$ cat config.mk
export PLATFORM = ihp-sg13g2
export DESIGN_NAME = cart_mem_arbiter
export DESIGN_NICKNAME = d
export VERILOG_FILES = /design/src/rtl/cart_mem_arbiter.sv
export SDC_FILE = /design/constraint.sdc
export NUM_CORES = 1
export LEC_CHECK = 0
export ABC_AREA = 0
export BUFFER_PORTS_ARGS = -buffer_cell sg13g2_buf_1
export CAP_MARGIN = 40
export CORE_MARGIN = 35
export CORE_UTILIZATION = 45
export DETAILED_ROUTE_END_ITERATION = 10
export HOLD_SLACK_MARGIN = 0.02
export PLACE_DENSITY = 0.86
export SYNTH_ARGS = -nofsm -noshare
export SYNTH_HDL_FRONTEND = slang
export SYNTH_SLANG_ARGS = --single-unit
$ cat constraint.sdc
create_clock -name clk -period 1 [get_ports clk]
set_input_delay 0.1 -clock clk [delete_from_list [all_inputs] [get_ports clk]]
set_output_delay 0.1 -clock clk [all_outputs]
set_load 0.02 [all_outputs]
$ cat src/rtl/cart_mem_arbiter.sv
// ---------------------------------------------------------------------------
// cart_mem_arbiter
//
// Shares one external cartridge SRAM between the Game Boy cartridge bus
// (address already banked by the MBC) and the host loader port. Every access
// uses the same fixed strobe sequence:
//   IDLE -> SETUP -> ACCESS (WAIT_CYCLES cycles) -> DONE -> IDLE
// The cart port wins ties. A starvation counter makes sure that a waiting host
// is granted after at most STARVE_LIMIT cart grants in a row.
//
// Ports
//   clk, reset                  system clock, synchronous active-high reset
//   cart_req/we/adr/wdata       cart request (a level, held until cart_ack)
//   cart_rdata, cart_ack        cart read data and one-cycle completion pulse
//   host_req/we/adr/wdata       host request, same rules as the cart port
//   host_rdata, host_ack        host read data and one-cycle completion pulse
//   sram_adr, sram_dout         registered SRAM address and write data
//   sram_doe                    1 = drive sram_dout onto the SRAM data pins
//   sram_din                    SRAM data pins, input side
//   sram_ce_n/we_n/oe_n         registered active-low SRAM strobes
//   busy                        1 while an access is in progress
// ---------------------------------------------------------------------------
module cart_mem_arbiter #(
   parameter int ADR_WIDTH    = 21,
   parameter int WAIT_CYCLES  = 2,   // 1..15
   parameter int STARVE_LIMIT = 4    // 1..15
) (
   input  logic                 clk,
   input  logic                 reset,

   input  logic                 cart_req,
   input  logic                 cart_we,
   input  logic [ADR_WIDTH-1:0] cart_adr,
   input  logic [7:0]           cart_wdata,
   output logic [7:0]           cart_rdata,
   output logic                 cart_ack,

   input  logic                 host_req,
   input  logic                 host_we,
   input  logic [ADR_WIDTH-1:0] host_adr,
   input  logic [7:0]           host_wdata,
   output logic [7:0]           host_rdata,
   output logic                 host_ack,

   output logic [ADR_WIDTH-1:0] sram_adr,
   output logic [7:0]           sram_dout,
   output logic                 sram_doe,
   input  logic [7:0]           sram_din,
   output logic                 sram_ce_n,
   output logic                 sram_we_n,
   output logic                 sram_oe_n,
   output logic                 busy
);

   typedef enum logic [1:0] {
      ST_IDLE,
      ST_SETUP,
      ST_ACCESS,
      ST_DONE
   } state_t;

   localparam logic [3:0] WAIT_LAST  = 4'(WAIT_CYCLES - 1);
   localparam logic [3:0] STARVE_MAX = 4'(STARVE_LIMIT);

   state_t                 state;
   logic [3:0]             wcnt;
   logic [3:0]             starve_cnt;
   logic                   owner_host;
   logic                   owner_we;

   logic                   starved;
   logic                   grant_cart;
   logic                   grant_host;
   logic                   sel_we;
   logic [ADR_WIDTH-1:0]   sel_adr;
   logic [7:0]             sel_wdata;

   // Grant decision, only acted upon in IDLE. The starvation rule overrides
   // the normal cart priority once the host has waited long enough.
   assign starved    = host_req && (starve_cnt == STARVE_MAX);
   assign grant_cart = cart_req && !starved;
   assign grant_host = host_req && !grant_cart;

   assign sel_we    = grant_host ? host_we    : cart_we;
   assign sel_adr   = grant_host ? host_adr   : cart_adr;
   assign sel_wdata = grant_host ? host_wdata : cart_wdata;

   // busy comes straight from the state register, so it is glitch-free.
   assign busy = (state != ST_IDLE);

   // The strobes are assigned at the same edge that enters the matching state,
   // so each one is a flop output that lines up exactly with its state.
   // NOTE: every assignment in this clocked block is non-blocking, so all
   // registers update together from values sampled before the edge.
   always_ff @(posedge clk) begin
      if (reset) begin
         state      <= ST_IDLE;
         wcnt       <= '0;
         starve_cnt <= '0;
         owner_host <= 1'b0;
         owner_we   <= 1'b0;
         sram_adr   <= '0;
         sram_dout  <= '0;
         sram_doe   <= 1'b0;
         sram_ce_n  <= 1'b1;
         sram_we_n  <= 1'b1;
         sram_oe_n  <= 1'b1;
         cart_rdata <= '0;
         host_rdata <= '0;
         cart_ack   <= 1'b0;
         host_ack   <= 1'b0;
      end else begin
         // Acks are single-cycle pulses: cleared every cycle unless ACCESS
         // finishes below.
         cart_ack <= 1'b0;
         host_ack <= 1'b0;

         case (state)
            ST_IDLE: begin
               if (grant_cart || grant_host) begin
                  owner_host <= grant_host;
                  owner_we   <= sel_we;
                  sram_adr   <= sel_adr;
                  sram_dout  <= sel_wdata;
                  sram_ce_n  <= 1'b0;
                  sram_doe   <= sel_we;     // writes drive data from SETUP on
                  sram_oe_n  <= sel_we;     // reads enable outputs from SETUP on
                  state      <= ST_SETUP;
               end
               // Count cart grants that overtake a waiting host.
               if (grant_host || !host_req) begin
                  starve_cnt <= '0;
               end else if (grant_cart && (starve_cnt != STARVE_MAX)) begin
                  starve_cnt <= starve_cnt + 4'd1;
               end
            end

            ST_SETUP: begin
               wcnt      <= '0;
               sram_we_n <= !owner_we;
               state     <= ST_ACCESS;
            end

            ST_ACCESS: begin
               if (wcnt == WAIT_LAST) begin
                  sram_we_n <= 1'b1;
                  sram_oe_n <= 1'b1;
                  // Writes keep chip enable (and doe) through DONE for hold time.
                  sram_ce_n <= !owner_we;
                  if (!owner_we) begin
                     if (owner_host) host_rdata <= sram_din;
                     else            cart_rdata <= sram_din;
                  end
                  if (owner_host) host_ack <= 1'b1;
                  else            cart_ack <= 1'b1;
                  state <= ST_DONE;
               end else begin
                  wcnt <= wcnt + 4'd1;
               end
            end

            ST_DONE: begin
               sram_ce_n <= 1'b1;
               sram_doe  <= 1'b0;
               state     <= ST_IDLE;
            end

            default: begin
               state <= ST_IDLE;
            end
         endcase
      end
   end

endmodule

$ cat ihp-sg13g2_excerpts/config.mk
# From ihp-sg13g2/config.mk (excerpt)
# A value set with ?= is a default, which the design's own settings replace.
export DONT_USE_CELLS += \
sg13g2_lgcp_1 \
sg13g2_sighold \
sg13g2_slgcp_1 \
sg13g2_dfrbp_2
export MIN_ROUTING_LAYER    ?= Metal2
export MAX_ROUTING_LAYER    ?= Metal5
$ cat ihp-sg13g2_excerpts/tech.lef
# From ihp-sg13g2/lef/sg13g2_tech.lef (excerpt)
LAYER Metal1
  TYPE ROUTING ;
  DIRECTION HORIZONTAL ;
  PITCH 0.42 ;
  WIDTH 0.16 ;
END Metal1
LAYER Metal2
  TYPE ROUTING ;
  DIRECTION VERTICAL ;
  PITCH 0.48 ;
  WIDTH 0.20 ;
END Metal2
LAYER Metal3
  TYPE ROUTING ;
  DIRECTION HORIZONTAL ;
  PITCH 0.42 ;
  WIDTH 0.20 ;
END Metal3
LAYER Metal4
  TYPE ROUTING ;
  DIRECTION VERTICAL ;
  PITCH 0.48 ;
  WIDTH 0.20 ;
END Metal4
LAYER Metal5
  TYPE ROUTING ;
  DIRECTION HORIZONTAL ;
  PITCH 0.42 ;
  WIDTH 0.20 ;
END Metal5
# From ihp-sg13g2/lef/sg13g2_stdcell.lef (excerpt)
SITE CoreSite
  CLASS CORE ;
  SIZE 0.48 BY 3.78 ;
END CoreSite
$ cat ihp-sg13g2_excerpts/setRC.tcl
# From ihp-sg13g2/setRC.tcl (excerpt)
# kohm/um and pF/um, for estimates until the routed wires are extracted.
set_layer_rc -layer Metal2 -resistance 2.53519E-03 -capacitance 1.69121E-04
set_layer_rc -layer Metal3 -resistance 1.54329E-03 -capacitance 1.82832E-04
set_layer_rc -layer Metal4 -resistance 6.31424E-04 -capacitance 1.66454E-04
set_layer_rc -layer Metal5 -resistance 6.84051E-04 -capacitance 8.57431E-05
set_wire_rc -signal -resistance 2.07259E-03 -capacitance 1.73072E-04
set_wire_rc -clock -resistance 2.48603E-03 -capacitance 1.44812E-04
$ cat ihp-sg13g2_excerpts/cells.lib
/* An excerpt, not the whole library; the values are those that the flow read. It holds, for a
   selection of cell families, the type with the most instances after synthesis (run 1). It also
   covers part of the worst setup path after layout (run 1). Some of that path's arcs have their
   delay table, in full. Other cells, attributes and tables are omitted. */
/* ihp-sg13g2/lib/sg13g2_stdcell_typ_1p20V_25C.lib */
library (sg13g2_stdcell_typ_1p20V_25C) {
  delay_model : table_lookup;
  capacitive_load_unit (1,pf);
  leakage_power_unit : "1pW";
  time_unit : "1ns";
  voltage_unit : "1V";
  input_threshold_pct_fall : 50;
  input_threshold_pct_rise : 50;
  nom_temperature : 25;
  nom_voltage : 1.2;
  output_threshold_pct_fall : 50;
  output_threshold_pct_rise : 50;
  slew_lower_threshold_pct_fall : 20;
  slew_lower_threshold_pct_rise : 20;
  slew_upper_threshold_pct_fall : 80;
  slew_upper_threshold_pct_rise : 80;
  operating_conditions (sg13g2_stdcell_typ_1p20V_25C) {
    process : 1;
    temperature : 25;
    voltage : 1.2;
  }
  lu_table_template (TIMING_DELAY_7x7ds1) {
    variable_1 : input_net_transition;
    variable_2 : total_output_net_capacitance;
  }
  cell (sg13g2_buf_8) {
    area : 23.5872;
    pin (X) {
      direction : "output";
      function : "A";
      max_capacitance : 2.4;
      timing () {
        related_pin : "A";
        timing_sense : positive_unate;
        timing_type : combinational;
        cell_rise (TIMING_DELAY_7x7ds1) {
          index_1 ("0.0186, 0.0966, 0.174, 0.3294, 0.6408, 1.263, 2.5074");
          index_2 ("0.001, 0.1872, 0.312, 0.5184, 0.864, 1.44, 2.4");
          values ( \
            "0.0558704, 0.128711, 0.172578, 0.244419, 0.365035, 0.565099, 0.898737", \
            "0.0936785, 0.167695, 0.211413, 0.283443, 0.403843, 0.604508, 0.938082", \
            "0.118276, 0.194256, 0.23788, 0.309986, 0.430223, 0.630608, 0.964049", \
            "0.153844, 0.234287, 0.277558, 0.348997, 0.468887, 0.668695, 1.00243", \
            "0.202884, 0.292883, 0.335451, 0.406911, 0.526009, 0.725633, 1.05896", \
            "0.269509, 0.377137, 0.419155, 0.489546, 0.608051, 0.806617, 1.13888", \
            "0.359444, 0.487487, 0.536873, 0.606497, 0.725066, 0.923544, 1.25452" \
          );
        }
      }
    }
    pin (A) {
      direction : "input";
      capacitance : 0.00856578;
      rise_capacitance : 0.00870885;
      fall_capacitance : 0.00842272;
    }
  }
  cell (sg13g2_dfrbpq_1) {
    area : 48.9888;
    cell_leakage_power : 510.516;
    pin (Q) {
      direction : "output";
      function : "IQ";
      max_capacitance : 0.3;
    }
    pin (CLK) {
      direction : "input";
      capacitance : 0.00276968;
      rise_capacitance : 0.00296935;
      fall_capacitance : 0.00253673;
    }
    pin (D) {
      direction : "input";
      capacitance : 0.00141962;
      rise_capacitance : 0.00140953;
      fall_capacitance : 0.00142972;
    }
    pin (RESET_B) {
      direction : "input";
      capacitance : 0.00508666;
      rise_capacitance : 0.00509659;
      fall_capacitance : 0.00507838;
    }
    ff (IQ,IQN) {
      clear : "RESET_B'";
      clocked_on : "CLK";
      next_state : "D";
    }
  }
  cell (sg13g2_nand2_1) {
    area : 7.2576;
    cell_leakage_power : 81.2456;
    pin (Y) {
      direction : "output";
      function : "!(A*B)";
      max_capacitance : 0.3;
    }
    pin (A) {
      direction : "input";
      capacitance : 0.00288593;
      rise_capacitance : 0.00292764;
      fall_capacitance : 0.00284422;
    }
    pin (B) {
      direction : "input";
      capacitance : 0.00297812;
      rise_capacitance : 0.00309603;
      fall_capacitance : 0.0028602;
    }
  }
  cell (sg13g2_nor2b_2) {
    area : 12.7008;
    pin (Y) {
      direction : "output";
      function : "!(A+!B_N)";
      max_capacitance : 0.6;
      timing () {
        related_pin : "B_N";
        timing_sense : positive_unate;
        timing_type : combinational;
        cell_rise (TIMING_DELAY_7x7ds1) {
          index_1 ("0.0186, 0.0966, 0.174, 0.3294, 0.6408, 1.263, 2.5074");
          index_2 ("0.001, 0.0468, 0.078, 0.1296, 0.216, 0.36, 0.6");
          values ( \
            "0.0785573, 0.213982, 0.30378, 0.452294, 0.700361, 1.11411, 1.80351", \
            "0.116584, 0.252127, 0.34221, 0.490906, 0.739416, 1.15316, 1.84362", \
            "0.14183, 0.278166, 0.368214, 0.51686, 0.765546, 1.17908, 1.86885", \
            "0.178896, 0.316831, 0.406917, 0.555457, 0.803968, 1.21797, 1.90772", \
            "0.230183, 0.372619, 0.462722, 0.611102, 0.859727, 1.27363, 1.96328", \
            "0.299348, 0.451771, 0.541562, 0.690273, 0.938432, 1.35275, 2.04218", \
            "0.39223, 0.563752, 0.653312, 0.801278, 1.05065, 1.46385, 2.15312" \
          );
        }
      }
    }
    pin (A) {
      direction : "input";
      capacitance : 0.00567165;
      rise_capacitance : 0.00582798;
      fall_capacitance : 0.00551533;
    }
    pin (B_N) {
      direction : "input";
      capacitance : 0.00268047;
      rise_capacitance : 0.00272502;
      fall_capacitance : 0.00263592;
    }
  }
  cell (sg13g2_o21ai_1) {
    area : 9.072;
    cell_leakage_power : 126.64;
    pin (Y) {
      direction : "output";
      function : "!((A1+A2)*B1)";
      max_capacitance : 0.3;
    }
    pin (A1) {
      direction : "input";
      capacitance : 0.00337155;
      rise_capacitance : 0.00346418;
      fall_capacitance : 0.00327892;
    }
    pin (A2) {
      direction : "input";
      capacitance : 0.0033406;
      rise_capacitance : 0.00352754;
      fall_capacitance : 0.00315366;
    }
    pin (B1) {
      direction : "input";
      capacitance : 0.00320963;
      rise_capacitance : 0.00329962;
      fall_capacitance : 0.00311964;
    }
  }
}
* Yosys cells after proc, flatten, opt, wreduce, memory -nomap -nowiden *
Index checks and enable logic that the tools add are counted.

storage, ports and cells
  register bits = 63
  input bits = 72
  output and inout port bits = 52
  word-level logic and storage cells = 78

operators by class
  add/subtract/negate cells = 2
  equality and inequality tests = 9
  muxes and demuxes = 20
  bitwise logic cells = 4
  reductions and logical operators = 28

operators by type and width
  kind                                                    count
  2-to-1 mux 21 bit                                       1
  2-to-1 mux 4 bit                                        3
  AND reduction 2 bit                                     6
  nonzero test 2 bit                                      5
  adder 4 x 1 -> 4 bit (second input constant)            2
  2-to-1 mux 8 bit                                        1
  one-hot mux 2 bit (4 select lines)                      1
  one-hot mux 4 bit (2 select lines)                      1
  AND reduction 4 bit                                     2
  2-to-1 mux 1 bit                                        7
  inequality test 2 bit (second input constant)           3
  one-hot mux 1 bit (2 select lines)                      3
  AND reduction 3 bit                                     2
  == test 2 bit (second input constant)                   2
  == test 4 x 1 -> 1 bit (second input constant)          1
  == test 4 x 3 -> 1 bit (second input constant)          1
  logical AND 1 bit                                       4
  zero test 1 bit                                         4
  2-to-1 mux 2 bit                                        2
  inequality test 4 x 3 -> 1 bit (second input constant)  1
  inverter 1 bit                                          4
  one-hot mux 1 bit (3 select lines)                      1
  nonzero test 3 bit                                      1
  OR reduction 3 bit                                      1
  3 further kinds                                         4

* Depth between registers and ports, before layout *
Gate-level depths: netlist (run 1).

  depth in word-level cells = 9
  gate-level depth with buffers = 7
  mapped depth without buffers = 5

* Worst setup path before layout (run 1) *
OpenSTA, ideal clock, no wires.

  path kind = register to register
  start = register starve_cnt[2]
  end = register sram_adr[0]
  setup time = 0.138 ns
  arrival = 0.790 ns
  required time = 0.862 ns
  slack = 0.072 ns
  stages on the path, launching flop included = 7
  path buffers = 2
  period minus slack after synthesis = 0.928 ns
  path through = dfrbpq_1 -> nor2b_2 -> a21o_2 -> buf_8 -> buf_16 -> a21oi_2 -> a221oi_1

on the way
  word-level cells in the longest chain between the ends = 8
  elaborated cells on any way between the ends = 9
  classes of those cells = eq/ne (1); mux (1); reduce/logical (7)

ends and longest elaborated chain
  item                                  line  RTL
  start: declaration                    67    logic [3:0] starve_cnt;
  start signal: assignment              134   starve_cnt <= starve_cnt + 4'd1;
  == test 4 x 3 -> 1 bit (*)            80    assign starved = host_req && (starve_cnt == STARVE_MAX);
  logical AND 1 bit (*)                 80
  zero test 1 bit (*)                   81    assign grant_cart = cart_req && !starved;
  logical AND 1 bit (*)                 81
  zero test 1 bit                       82    assign grant_host = host_req && !grant_cart;
  logical AND 1 bit                     82
  logical OR 1 bit                      120   if (grant_cart || grant_host) begin
  AND reduction 2 bit (no source line)  --
  end signal: assignment                123   sram_adr <= sel_adr;
  end: declaration                      45    output logic [ADR_WIDTH-1:0] sram_adr,

Every way passes the cells marked *; elsewhere a longest branch is shown, timed or not.
A chain may end at the register's enable or synchronous reset.

* Worst setup path after layout (run 1) *
  start = register starve_cnt[2]
  end = register sram_adr[7]

The elaborated chain is that of the path after synthesis.

* Cells and area after synthesis (run 1), for the excerpt's cell types *
instances and area
  cell                           count  area (µm²)
  dfrbpq_1                       63     3,086.3
  nand2_1                        42     304.8
  o21ai_1                        41     372.0
  buf_8                          6      141.5
  nor2b_2                        3      38.1
  types not in the excerpt (23)  247    2,532.9
  total                          402    6,475.6

* Slew, load and delay along the final worst setup path (run 1) *
Loads are pin plus wire capacitance. Wire resistance can move a delay away from a plain table lookup.

launch
  path kind = register to register
  launch clock arrival = 0.3325 ns

arc by arc
  cell      pins      edges         input wire delay (ns)  input transition (ns)  load (pF)  arc delay (ns)  arrival at the output (ns)
  dfrbpq_1  CLK -> Q  rise -> rise  0.0000                 0.0307                 0.0099     0.1880          0.5204
  nor2b_2   B_N -> Y  rise -> rise  0.0002                 0.0496                 0.0160     0.1379          0.6586
  a21o_2    A1 -> X   rise -> rise  0.0001                 0.0832                 0.0694     0.2270          0.8856
  buf_8     A -> X    rise -> rise  0.0007                 0.1504                 0.0303     0.1225          1.0088
  buf_1     A -> X    rise -> rise  0.0002                 0.0337                 0.0088     0.0789          1.0879
  a21oi_2   A1 -> Y   rise -> fall  0.0001                 0.0446                 0.0072     0.0592          1.1473
  a221oi_1  B1 -> Y   fall -> rise  0.0001                 0.0443                 0.0070     0.1581          1.3055

at the end point
  arrival = 1.3056 ns
  required time = 1.1816 ns
  slack = -0.1240 ns

==> results of run 1 <==
==> final timing paths <==
check | startpoint | slack (ns) | cells after the start | end
min | host_adr[10] | 0.04 | 4 | sram_adr[10]
max reg2reg | starve_cnt[2] | -0.12 | 6 | sram_adr[7]
min reg2reg | sram_adr[13] | 0.30 | 2 | sram_adr[13]
max | starve_cnt[2] | -0.12 | 6 | sram_adr[7]
==> final cells by class <==
| type | count | share of cell area (%) |
|---|---|---|
| Timing Repair Buffer | 243 | 26.7 |
| Tie cell | 63 | 4.78 |
| Clock inverter | 1 | 0.0569 |
| Clock buffer | 17 | 4.10 |
| Multi-Input combinational cell | 264 | 29.7 |
| Inverter | 40 | 2.41 |
| Sequential cell | 63 | 32.3 |
==> layer usage <==
| metal | share of wire [%] | up-vias | GRT usage [%] |
|---|---|---|---|
| Metal1 | - | 1970 | - |
| Metal2 | 55 | 1921 | 19.7 |
| Metal3 | 35 | 283 | 8.61 |
| Metal4 | 10 | 6 | 0.431 |
| Metal5 | 0.082 | - | 0 |
==> stage by stage <==
step	instance area [sq um]	utilization, %
floorplan	6930	-
global placement	8010	59.1
detailed placement	8010	59.1
CTS	9100	67.1
global route	9560	70.5
finish	9560	70.5
==> flip-flops by register name, summed over array words and instances (netlist names), 2 cells and up <==
name / count
state: 2
sram_adr: 21
starve_cnt: 4
wcnt: 4
host_rdata: 8
cart_rdata: 8
sram_dout: 8
==> layout by cell type, fill, tap and decap left out, types with 9 or more instances in the layout <==
cell / Yosys / layout
a21oi_1: 34 / 18
a21oi_2: 29 / 45
a221oi_1: 33 / 33
and2_1: 34 / 34
buf_1: 18 / 166
buf_2: 6 / 14
buf_8: 6 / 35
dfrbpq_1: 63 / 61
dlygate4sd3_1: 0 / 39
inv_1: 40 / 40
nand2_1: 42 / 26
nand2_2: 1 / 17
nand3_1: 11 / 11
nor2_1: 9 / 9
o21ai_1: 41 / 41
tiehi: 1 / 63
==> power by group through the flow <==
stage	logic [mW]	clock network, mW	registers [mW]
finish	1.30	1.94	3.72
global route	1.39	2.06	3.73
CTS	1.11	1.94	3.71
detailed placement	0.987	0	3.74
global placement	0.954	0	3.74
floorplan	0.540	0	3.83
==> what timing repair did <==
item                                   4_1_cts  5_1_grt
gates resized for setup                      9       64
setup endpoints to repair                   27       52
setup buffers                                3       18
pin swaps                                    2       50
hold buffers                                39        0
endpoints found under the hold margin       48        0
==> cell families (layout without fill, tap and decap cells) <==
| logic type | count (synthesis) | in the layout | share of synthesized area (%) |
|---|---|---|---|
| buffers and inverters | 74 | 301 | 10.7 |
| AOI/OAI and AO/OA | 139 | 139 | 24.8 |
| and+or+nand+nor | 125 | 125 | 16.7 |
| other | 1 | 63 | 0.112 |
| DFF | 63 | 63 | 47.7 |
==> critical path, cell delays in order, from the launching register on <==
cell,delay [ns]
dfrbpq_1,0.19
nor2b_2,0.14
a21o_2,0.23
buf_8,0.12
buf_1,0.08
a21oi_2,0.06
a221oi_1,0.16
==> qor.csv, run 1 <==
metric;value;unit
sequential share of the synthesized area;47.7;%
Synth area leader;dfrbpq_1;
clock latency on the worst-skew pair;0.34;ns
Synth Instances;402;
Tapcells;0;
DR iter-0 viols;370;
die area;36100;sq um
Critical Setup Path Class;reg -> reg;
fin crit share;112;%
sequential share of power;53.5;%
Final Non-Filler Cells;691;
Ant. Diodes;0;
WP data required;1.18;ns
Routed Metal4 length;2.15;mm
worst vdd ir;29800;uV
gp weighted congestion;0.530;
setup TNS;-0.934;ns
number of library cell types mapped by synthesis;28;
via count;4180;
TritonCTS clock tree;done;
Setup WS pre-CTS;-0.0829;ns
synthesized area;6480;sq um
Pint;5.45;mW
initial antenna violation count;0;
CTS Buf Count;17;
Comb pwr share;18.7;%
Slew Viols, Final;0;
Final Total Pwr;6.95;mW
Root Buffer;buf_4;
Synth Flop Type;dfrbpq_1;
Die Y;190;um
vias in the first global route;3790;
Die W;190;um
highest clock rate;890;MHz
Metal2 WL;11.4;mm
placed cells;617;
Worst Path Arrival;1.31;ns
Mapped Avg Cell Area;16.1;sq um
Starting Density;47.8;%
Fill cells;572;
Routed WL;20.7;mm
IO Port Bufs;123;
max-fanout violation count;1;
First-pass DRT Iterations;5;
skew final;0.00679;ns
share of cells above drive strength 1;18.7;%
synth cell count leaders;dfrbpq_1, nand2_1, o21ai_1;
violated checks;max-fanout violations, negative setup slack;
nets@finish;764;
core area;13600;sq um
area delta synth->final;47.7;%
RSZ-0062 raised after global routing;yes;
grt ovf;0;
setup violators final;35;
#FFs+latches synth;63;
Multi-input gate area;2840;sq um
post-route minimum period;1.12;ns
Switching Share;21.6;%
hpwl dp;14.3;mm
Metal3 WL;7.18;mm
Slew HR;90.2;%
Clock transition at path regs;0.04;ns
clk buf depth;2;
worst-margin pin slew;0.247;ns
drt wl/cell;30.0;um
min setup slack post-route;-0.124;ns
largest net degree at the start of global routing;17;
Hold Crit Class;in -> reg;
most frequent cell after synthesis;dfrbpq_1;
endpoint class of the critical path;register;
drt via density;6.05;
CP max FO;7;
Register Area;3090;sq um
post-synth top area share;47.7;%
Hold WS;0.0444;ns
DRC violations left;0;
sw power;1.50;mW
pwr dens;727;nW/um^2
Total GRT Usage;6.87;%
Clk pwr share;27.9;%
first-pass GRT wire length;27.6;mm
H-tree depth;4;
status;complete, but fails checks;
Final Hold Violating Endpoints;0;
Core Rows;30;
clock sinks;63;
Final ANT Viol Nets;0;
startpoint types;register;
leakage;336;nW
YS warnings;1;
max-cap violation count;0;
Synth area leaders;dfrbpq_1, a221oi_1, a21oi_2;
num ports;124;
(Power assumes the default switching activity.)
==> inputs of run 2 (changes only) <==
- CORE_MARGIN: 35 -> 20
==> run 2 against run 1 <==
The run still ends with max-fanout violations, negative setup slack unresolved. Sequential share of layout area grew 0.57 points. Non-clock buffer count grew 1. Register-to-register slack gained 0.06 ns. Clock-buffer cell count is the same. Cell count grew 0.14%. Setup slack gained 0.056 ns. Critical path depth shrank 1. Critical path type unchanged. Largest cell class unchanged.
==> qor.csv, run 2 (synthesis gave the netlist of run 1 again) <==
metric;value;unit
status;complete, but fails checks;
violated checks;max-fanout violations, negative setup slack;
Post-DP Area;8000;sq um
Total GRT Usage;8.69;%
Slowest Stage Delay on Critical Path;0.21;ns
Finished Cell Area;9400;sq um
Fill cells;616;
Multi-input gate area;2740;sq um
max-cap violation count;0;
drt via density;5.85;
Final ANT Viol Nets;0;
leakage;371;nW
Critical Setup Path Class;reg -> reg;
Metal3 WL;5.87;mm
max-fanout violation count;1;
commonest non-fill, non-tap cells in the layout;buf_1, tiehi, dfrbpq_1;
Clock transition at path regs;0.03;ns
clock sinks;63;
DRC violations left;0;
worst vdd ir;11400;uV
Critical Path, Cell by Cell;nor2b_2 > a21o_2 > buf_8 > a21oi_2 > a221oi_1;
post-route minimum period;1.07;ns
first-pass GRT wire length;25.1;mm
Die Y;160;um
grt ovf;0;
Slew Viols, Final;0;
worst-margin pin slew;0.190;ns
gp weighted congestion;0.580;
First-pass DRT Iterations;4;
Routed WL;17.3;mm
share of cells above drive strength 1;15.3;%
skew final;0.00537;ns
Tapcells;0;
Metal2 WL;9.76;mm
placed cells;618;
vias in the first global route;3659;
Root Buffer;buf_4;
IO Port Bufs;123;
top register by number of flip-flops;sram_adr;
area delta synth->final;45.2;%
slowest CP cell;a21o_2;
Routed Metal4 length;1.60;mm
CP max FO;6;
CTS Buf Count;17;
initial antenna violation count;0;
Setup WS pre-CTS;-0.0914;ns
Starting Density;46.2;%
WP data required;1.17;ns
Slew HR;92.4;%
Crit path max-delay family;compound AO/OA/AOI/OAI gates;
H-tree depth;4;
startpoint types;register;
Die W;160;um
Final Hold Violating Endpoints;0;
setup violators final;20;
fin crit share;107;%
highest clock rate;936;MHz
drt wl/cell;25.0;um
die area;25600;sq um
Worst Path Arrival;1.23;ns
Final Non-Filler Cells;692;
TritonCTS clock tree;done;
Core Rows;31;
endpoint class of the critical path;register;
DR iter-0 viols;406;
pwr dens;725;nW/um^2
nets@finish;765;
Hold Crit Class;in -> reg;
clock latency on the worst-skew pair;0.33;ns
hpwl dp;12.6;mm
num ports;124;
Ant. Diodes;0;
post-layout util;67.1;%
clk buf depth;2;
via count;4050;
max reg flops;21;
Register Area;3090;sq um
most common cell after layout, fill and taps aside;buf_1;
core area;14000;sq um
largest net degree at the start of global routing;17;
RSZ-0062 raised after global routing;yes;
min setup slack post-route;-0.0680;ns
CP Buf/Inv Count;1;
## run 2: changes by cell type in the layout (fill, tap and decap cells not counted), moves of 2 or more
cell,before,now
nand2_1,26,37
a21oi_2,45,33
buf_1,166,171
a21oi_1,18,30
nand2_2,17,6
buf_4,4,2
## run 2: layout make-up
cell class / instances / share of cell area [%]
Tie cell: 63 / 4.86
Inverter: 40 / 2.45
Multi-Input combinational cell: 264 / 29.2
Clock inverter: 1 / 0.0579
Sequential cell: 63 / 32.9
Timing Repair Buffer: 244 / 26.4
Clock buffer: 17 / 4.17
## run 2: repair_timing
item | in CTS | in global routing
hold buffers | 38 | 0
setup buffers | 5 | 14
gates resized for setup | 13 | 30
setup endpoints to repair | 34 | 50
pin swaps | 10 | 28
endpoints found under the hold margin | 46 | 0
## run 2: layer usage
layer / vias to the layer above / share of wire, % / track usage [%]
Metal5: - / 0.24 / 0
Metal4: 4 / 9.3 / 0.0882
Metal3: 287 / 34 / 10.6
Metal2: 1794 / 56 / 25.9
Metal1: 1965 / - / -
## run 2: path summary, 6_finish.rpt
kind | startpoint | to | slack (ns) | depth (start not counted)
worst max-delay path | starve_cnt[2] | sram_adr[15] | -0.07 | 5
worst min-delay path | host_wdata[5] | sram_dout[5] | 0.05 | 4
worst max register to register | starve_cnt[2] | sram_adr[15] | -0.07 | 5
worst min register to register | cart_rdata[4] | cart_rdata[4] | 0.30 | 2
## run 2: report_power, final
part | switching [mW] | internal (mW)
combinational | 0.660 | 0.546
clock | 0.684 | 1.21
sequential | 0.0740 | 3.64
total | 1.42 | 5.40
## run 2: worst min-delay path, cell delays in order
cell,delay (ns)
buf_1,0.05
and2_1,0.08
a21oi_2,0.06
a221oi_1,0.06
## run 2: stage by stage
step	hold WS (ns)	TNS (ns)	power, mW
after CTS	0.0415	-0.121	6.72
after global routing	0.0429	-1.91	7.05
final	0.0489	-0.590	6.81
after global placement	0.279	-0.00319	4.66
after floorplan	0.206	0	4.37
after detailed placement	0.282	-1.00	4.71
==> inputs of run 3 (changes only) <==
- PLACE_DENSITY: 0.86 -> 0.83
- clock period: 1 -> 1.05 ns (I/O delays scaled with it)
==> run 3 against run 2 <==
First-iteration DRC count decreased by 20%. The flow finishes with violations (max-fanout violations). Worst hold slack improved by 0.019 ns. Largest power group unchanged. Critical path depth unchanged. Non-clock buffer count decreased by 20. Global-route usage increased by 0.42 points. Sequential share of layout area increased by 1.3 points. Power decreased by 6.2%. Register-to-register slack improved by 0.08 ns.
==> qor.csv, run 3 (synthesis gave the netlist of run 1 again) <==
metric;value;unit
Starting Density;46.2;%
DR iter-0 viols;325;
die area;25600;sq um
endpoint class of the critical path;register;
post-route minimum period;1.04;ns
max reg flops;21;
Final Total Pwr;6.39;mW
Fill cells;687;
CTS Buf Count;17;
vias in the first global route;3765;
nets@finish;745;
leakage;375;nW
IO Port Bufs;123;
first-pass GRT wire length;26.3;mm
Hold Crit Class;in -> reg;
worst reg2reg path depth;5;
FF-to-FF Start;starve_cnt[2];
First-pass DRT Iterations;4;
Slew Viols, Final;0;
setup violators final;0;
gp weighted congestion;0.556;
startpoint types;register;
H-tree depth;4;
Slew HR;92.2;%
Metal3 WL;5.84;mm
worst vdd ir;13300;uV
skew final;0.00696;ns
drt via density;5.90;
RSZ-0062 raised after global routing;yes;
Core Rows;31;
placed cells;611;
Routed Metal4 length;1.66;mm
violated checks;max-fanout violations;
status;complete, but fails checks;
post-layout util;64.5;%
Routed WL;17.1;mm
worst-margin pin slew;0.195;ns
fin crit share;98.9;%
uppermost layer routed;Metal5;
via count;3965;
R2R Setup Slk;0.01;ns
Final ANT Viol Nets;0;
setup TNS;0;ns
most common cell after layout, fill and taps aside;buf_1;
clock sinks;63;
min setup slack post-route;0.0111;ns
Final Non-Filler Cells;672;
Die Y;160;um
area delta synth->final;39.4;%
Die W;160;um
commonest non-fill, non-tap cells in the layout;buf_1, tiehi, dfrbpq_1;
grt ovf;0;
drt wl/cell;25.4;um
Final Hold Violating Endpoints;0;
core area;14000;sq um
CP max FO;6;
Worst Path Arrival;1.22;ns
max-fanout violation count;1;
Root Buffer;buf_4;
Tapcells;0;
num ports;124;
Ant. Diodes;0;
initial antenna violation count;0;
top register by number of flip-flops;sram_adr;
Critical Setup Path Class;reg -> reg;
max-cap violation count;0;
end point of the critical path;sram_doe;
RR Endpoint;sram_doe;
highest clock rate;963;MHz
Total GRT Usage;9.11;%
CP Launch Point;starve_cnt[2];
WP data required;1.23;ns
DRC violations left;0;
largest net degree at the start of global routing;17;
share of cells above drive strength 1;12.1;%
clock latency on the worst-skew pair;0.33;ns
TritonCTS clock tree;done;
pwr dens;708;nW/um^2
Metal2 WL;9.58;mm
clk buf depth;2;
hpwl dp;12.8;mm
Setup WS pre-CTS;-0.000566;ns
Clock transition at path regs;0.03;ns
-- run 3: worst min path at each step --
stage / endpoint / slack (ns) / start / depth (start not counted)
after global placement: host_rdata[7] / 0.28 / sram_din[7] / 3
after detailed placement: cart_rdata[7] / 0.29 / sram_din[7] / 3
final: sram_adr[4] / 0.07 / host_adr[4] / 4
after CTS: sram_dout[3] / 0.06 / host_wdata[3] / 4
after global routing: sram_adr[4] / 0.05 / host_adr[4] / 4
after floorplan: cart_rdata[0] / 0.21 / sram_din[0] / 2
-- run 3: cell type report --
class / instances / area (sq um) / share of cell area (%)
sequential: 63 / 3090 / 34.2
clock buffer: 17 / 392 / 4.34
clock inverter: 1 / 5.44 / 0.0603
timing repair buffer: 224 / 2170 / 24.0
inverter: 40 / 223 / 2.47
tie: 63 / 457 / 5.07
multi-input combinational: 264 / 2690 / 29.8
-- run 3: worst max-delay path, cell delays in order, from the launching register on --
cell and delay [ns]:
dfrbpq_1 0.18, nor2b_2 0.14, a21o_2 0.18, buf_1 0.13, a22oi_1 0.10, a221oi_1 0.15
-- run 3: timing repair --
item	CTS	global route
setup buffers	2	3
setup endpoints to repair	2	34
pin swaps	1	3
endpoints found under the hold margin	46	0
gates resized for setup	4	9
hold buffers	38	0
-- run 3: power by group --
| group | switching [mW] | internal, mW | total (mW) |
|---|---|---|---|
| Combinational | 0.594 | 0.446 | 1.04 |
| Clock | 0.664 | 1.15 | 1.81 |
| Sequential | 0.0692 | 3.47 | 3.54 |
| Total | 1.33 | 5.06 | 6.39 |
-- run 3: layer usage --
metal   global-route usage [%]  vias to the layer above
Metal3                    11.1                      240
Metal5                       0                        -
Metal4                   0.918                        2
Metal1                       -                     1933
Metal2                    26.5                     1790
-- run 3: per-stage QoR --
step | area [sq um] | hold slack [ns]
final | 9030 | 0.0680
after detailed placement | 7890 | 0.287
after global placement | 7890 | 0.282
after floorplan | 6930 | 0.211
after global routing | 9030 | 0.0548
after CTS | 8950 | 0.0581
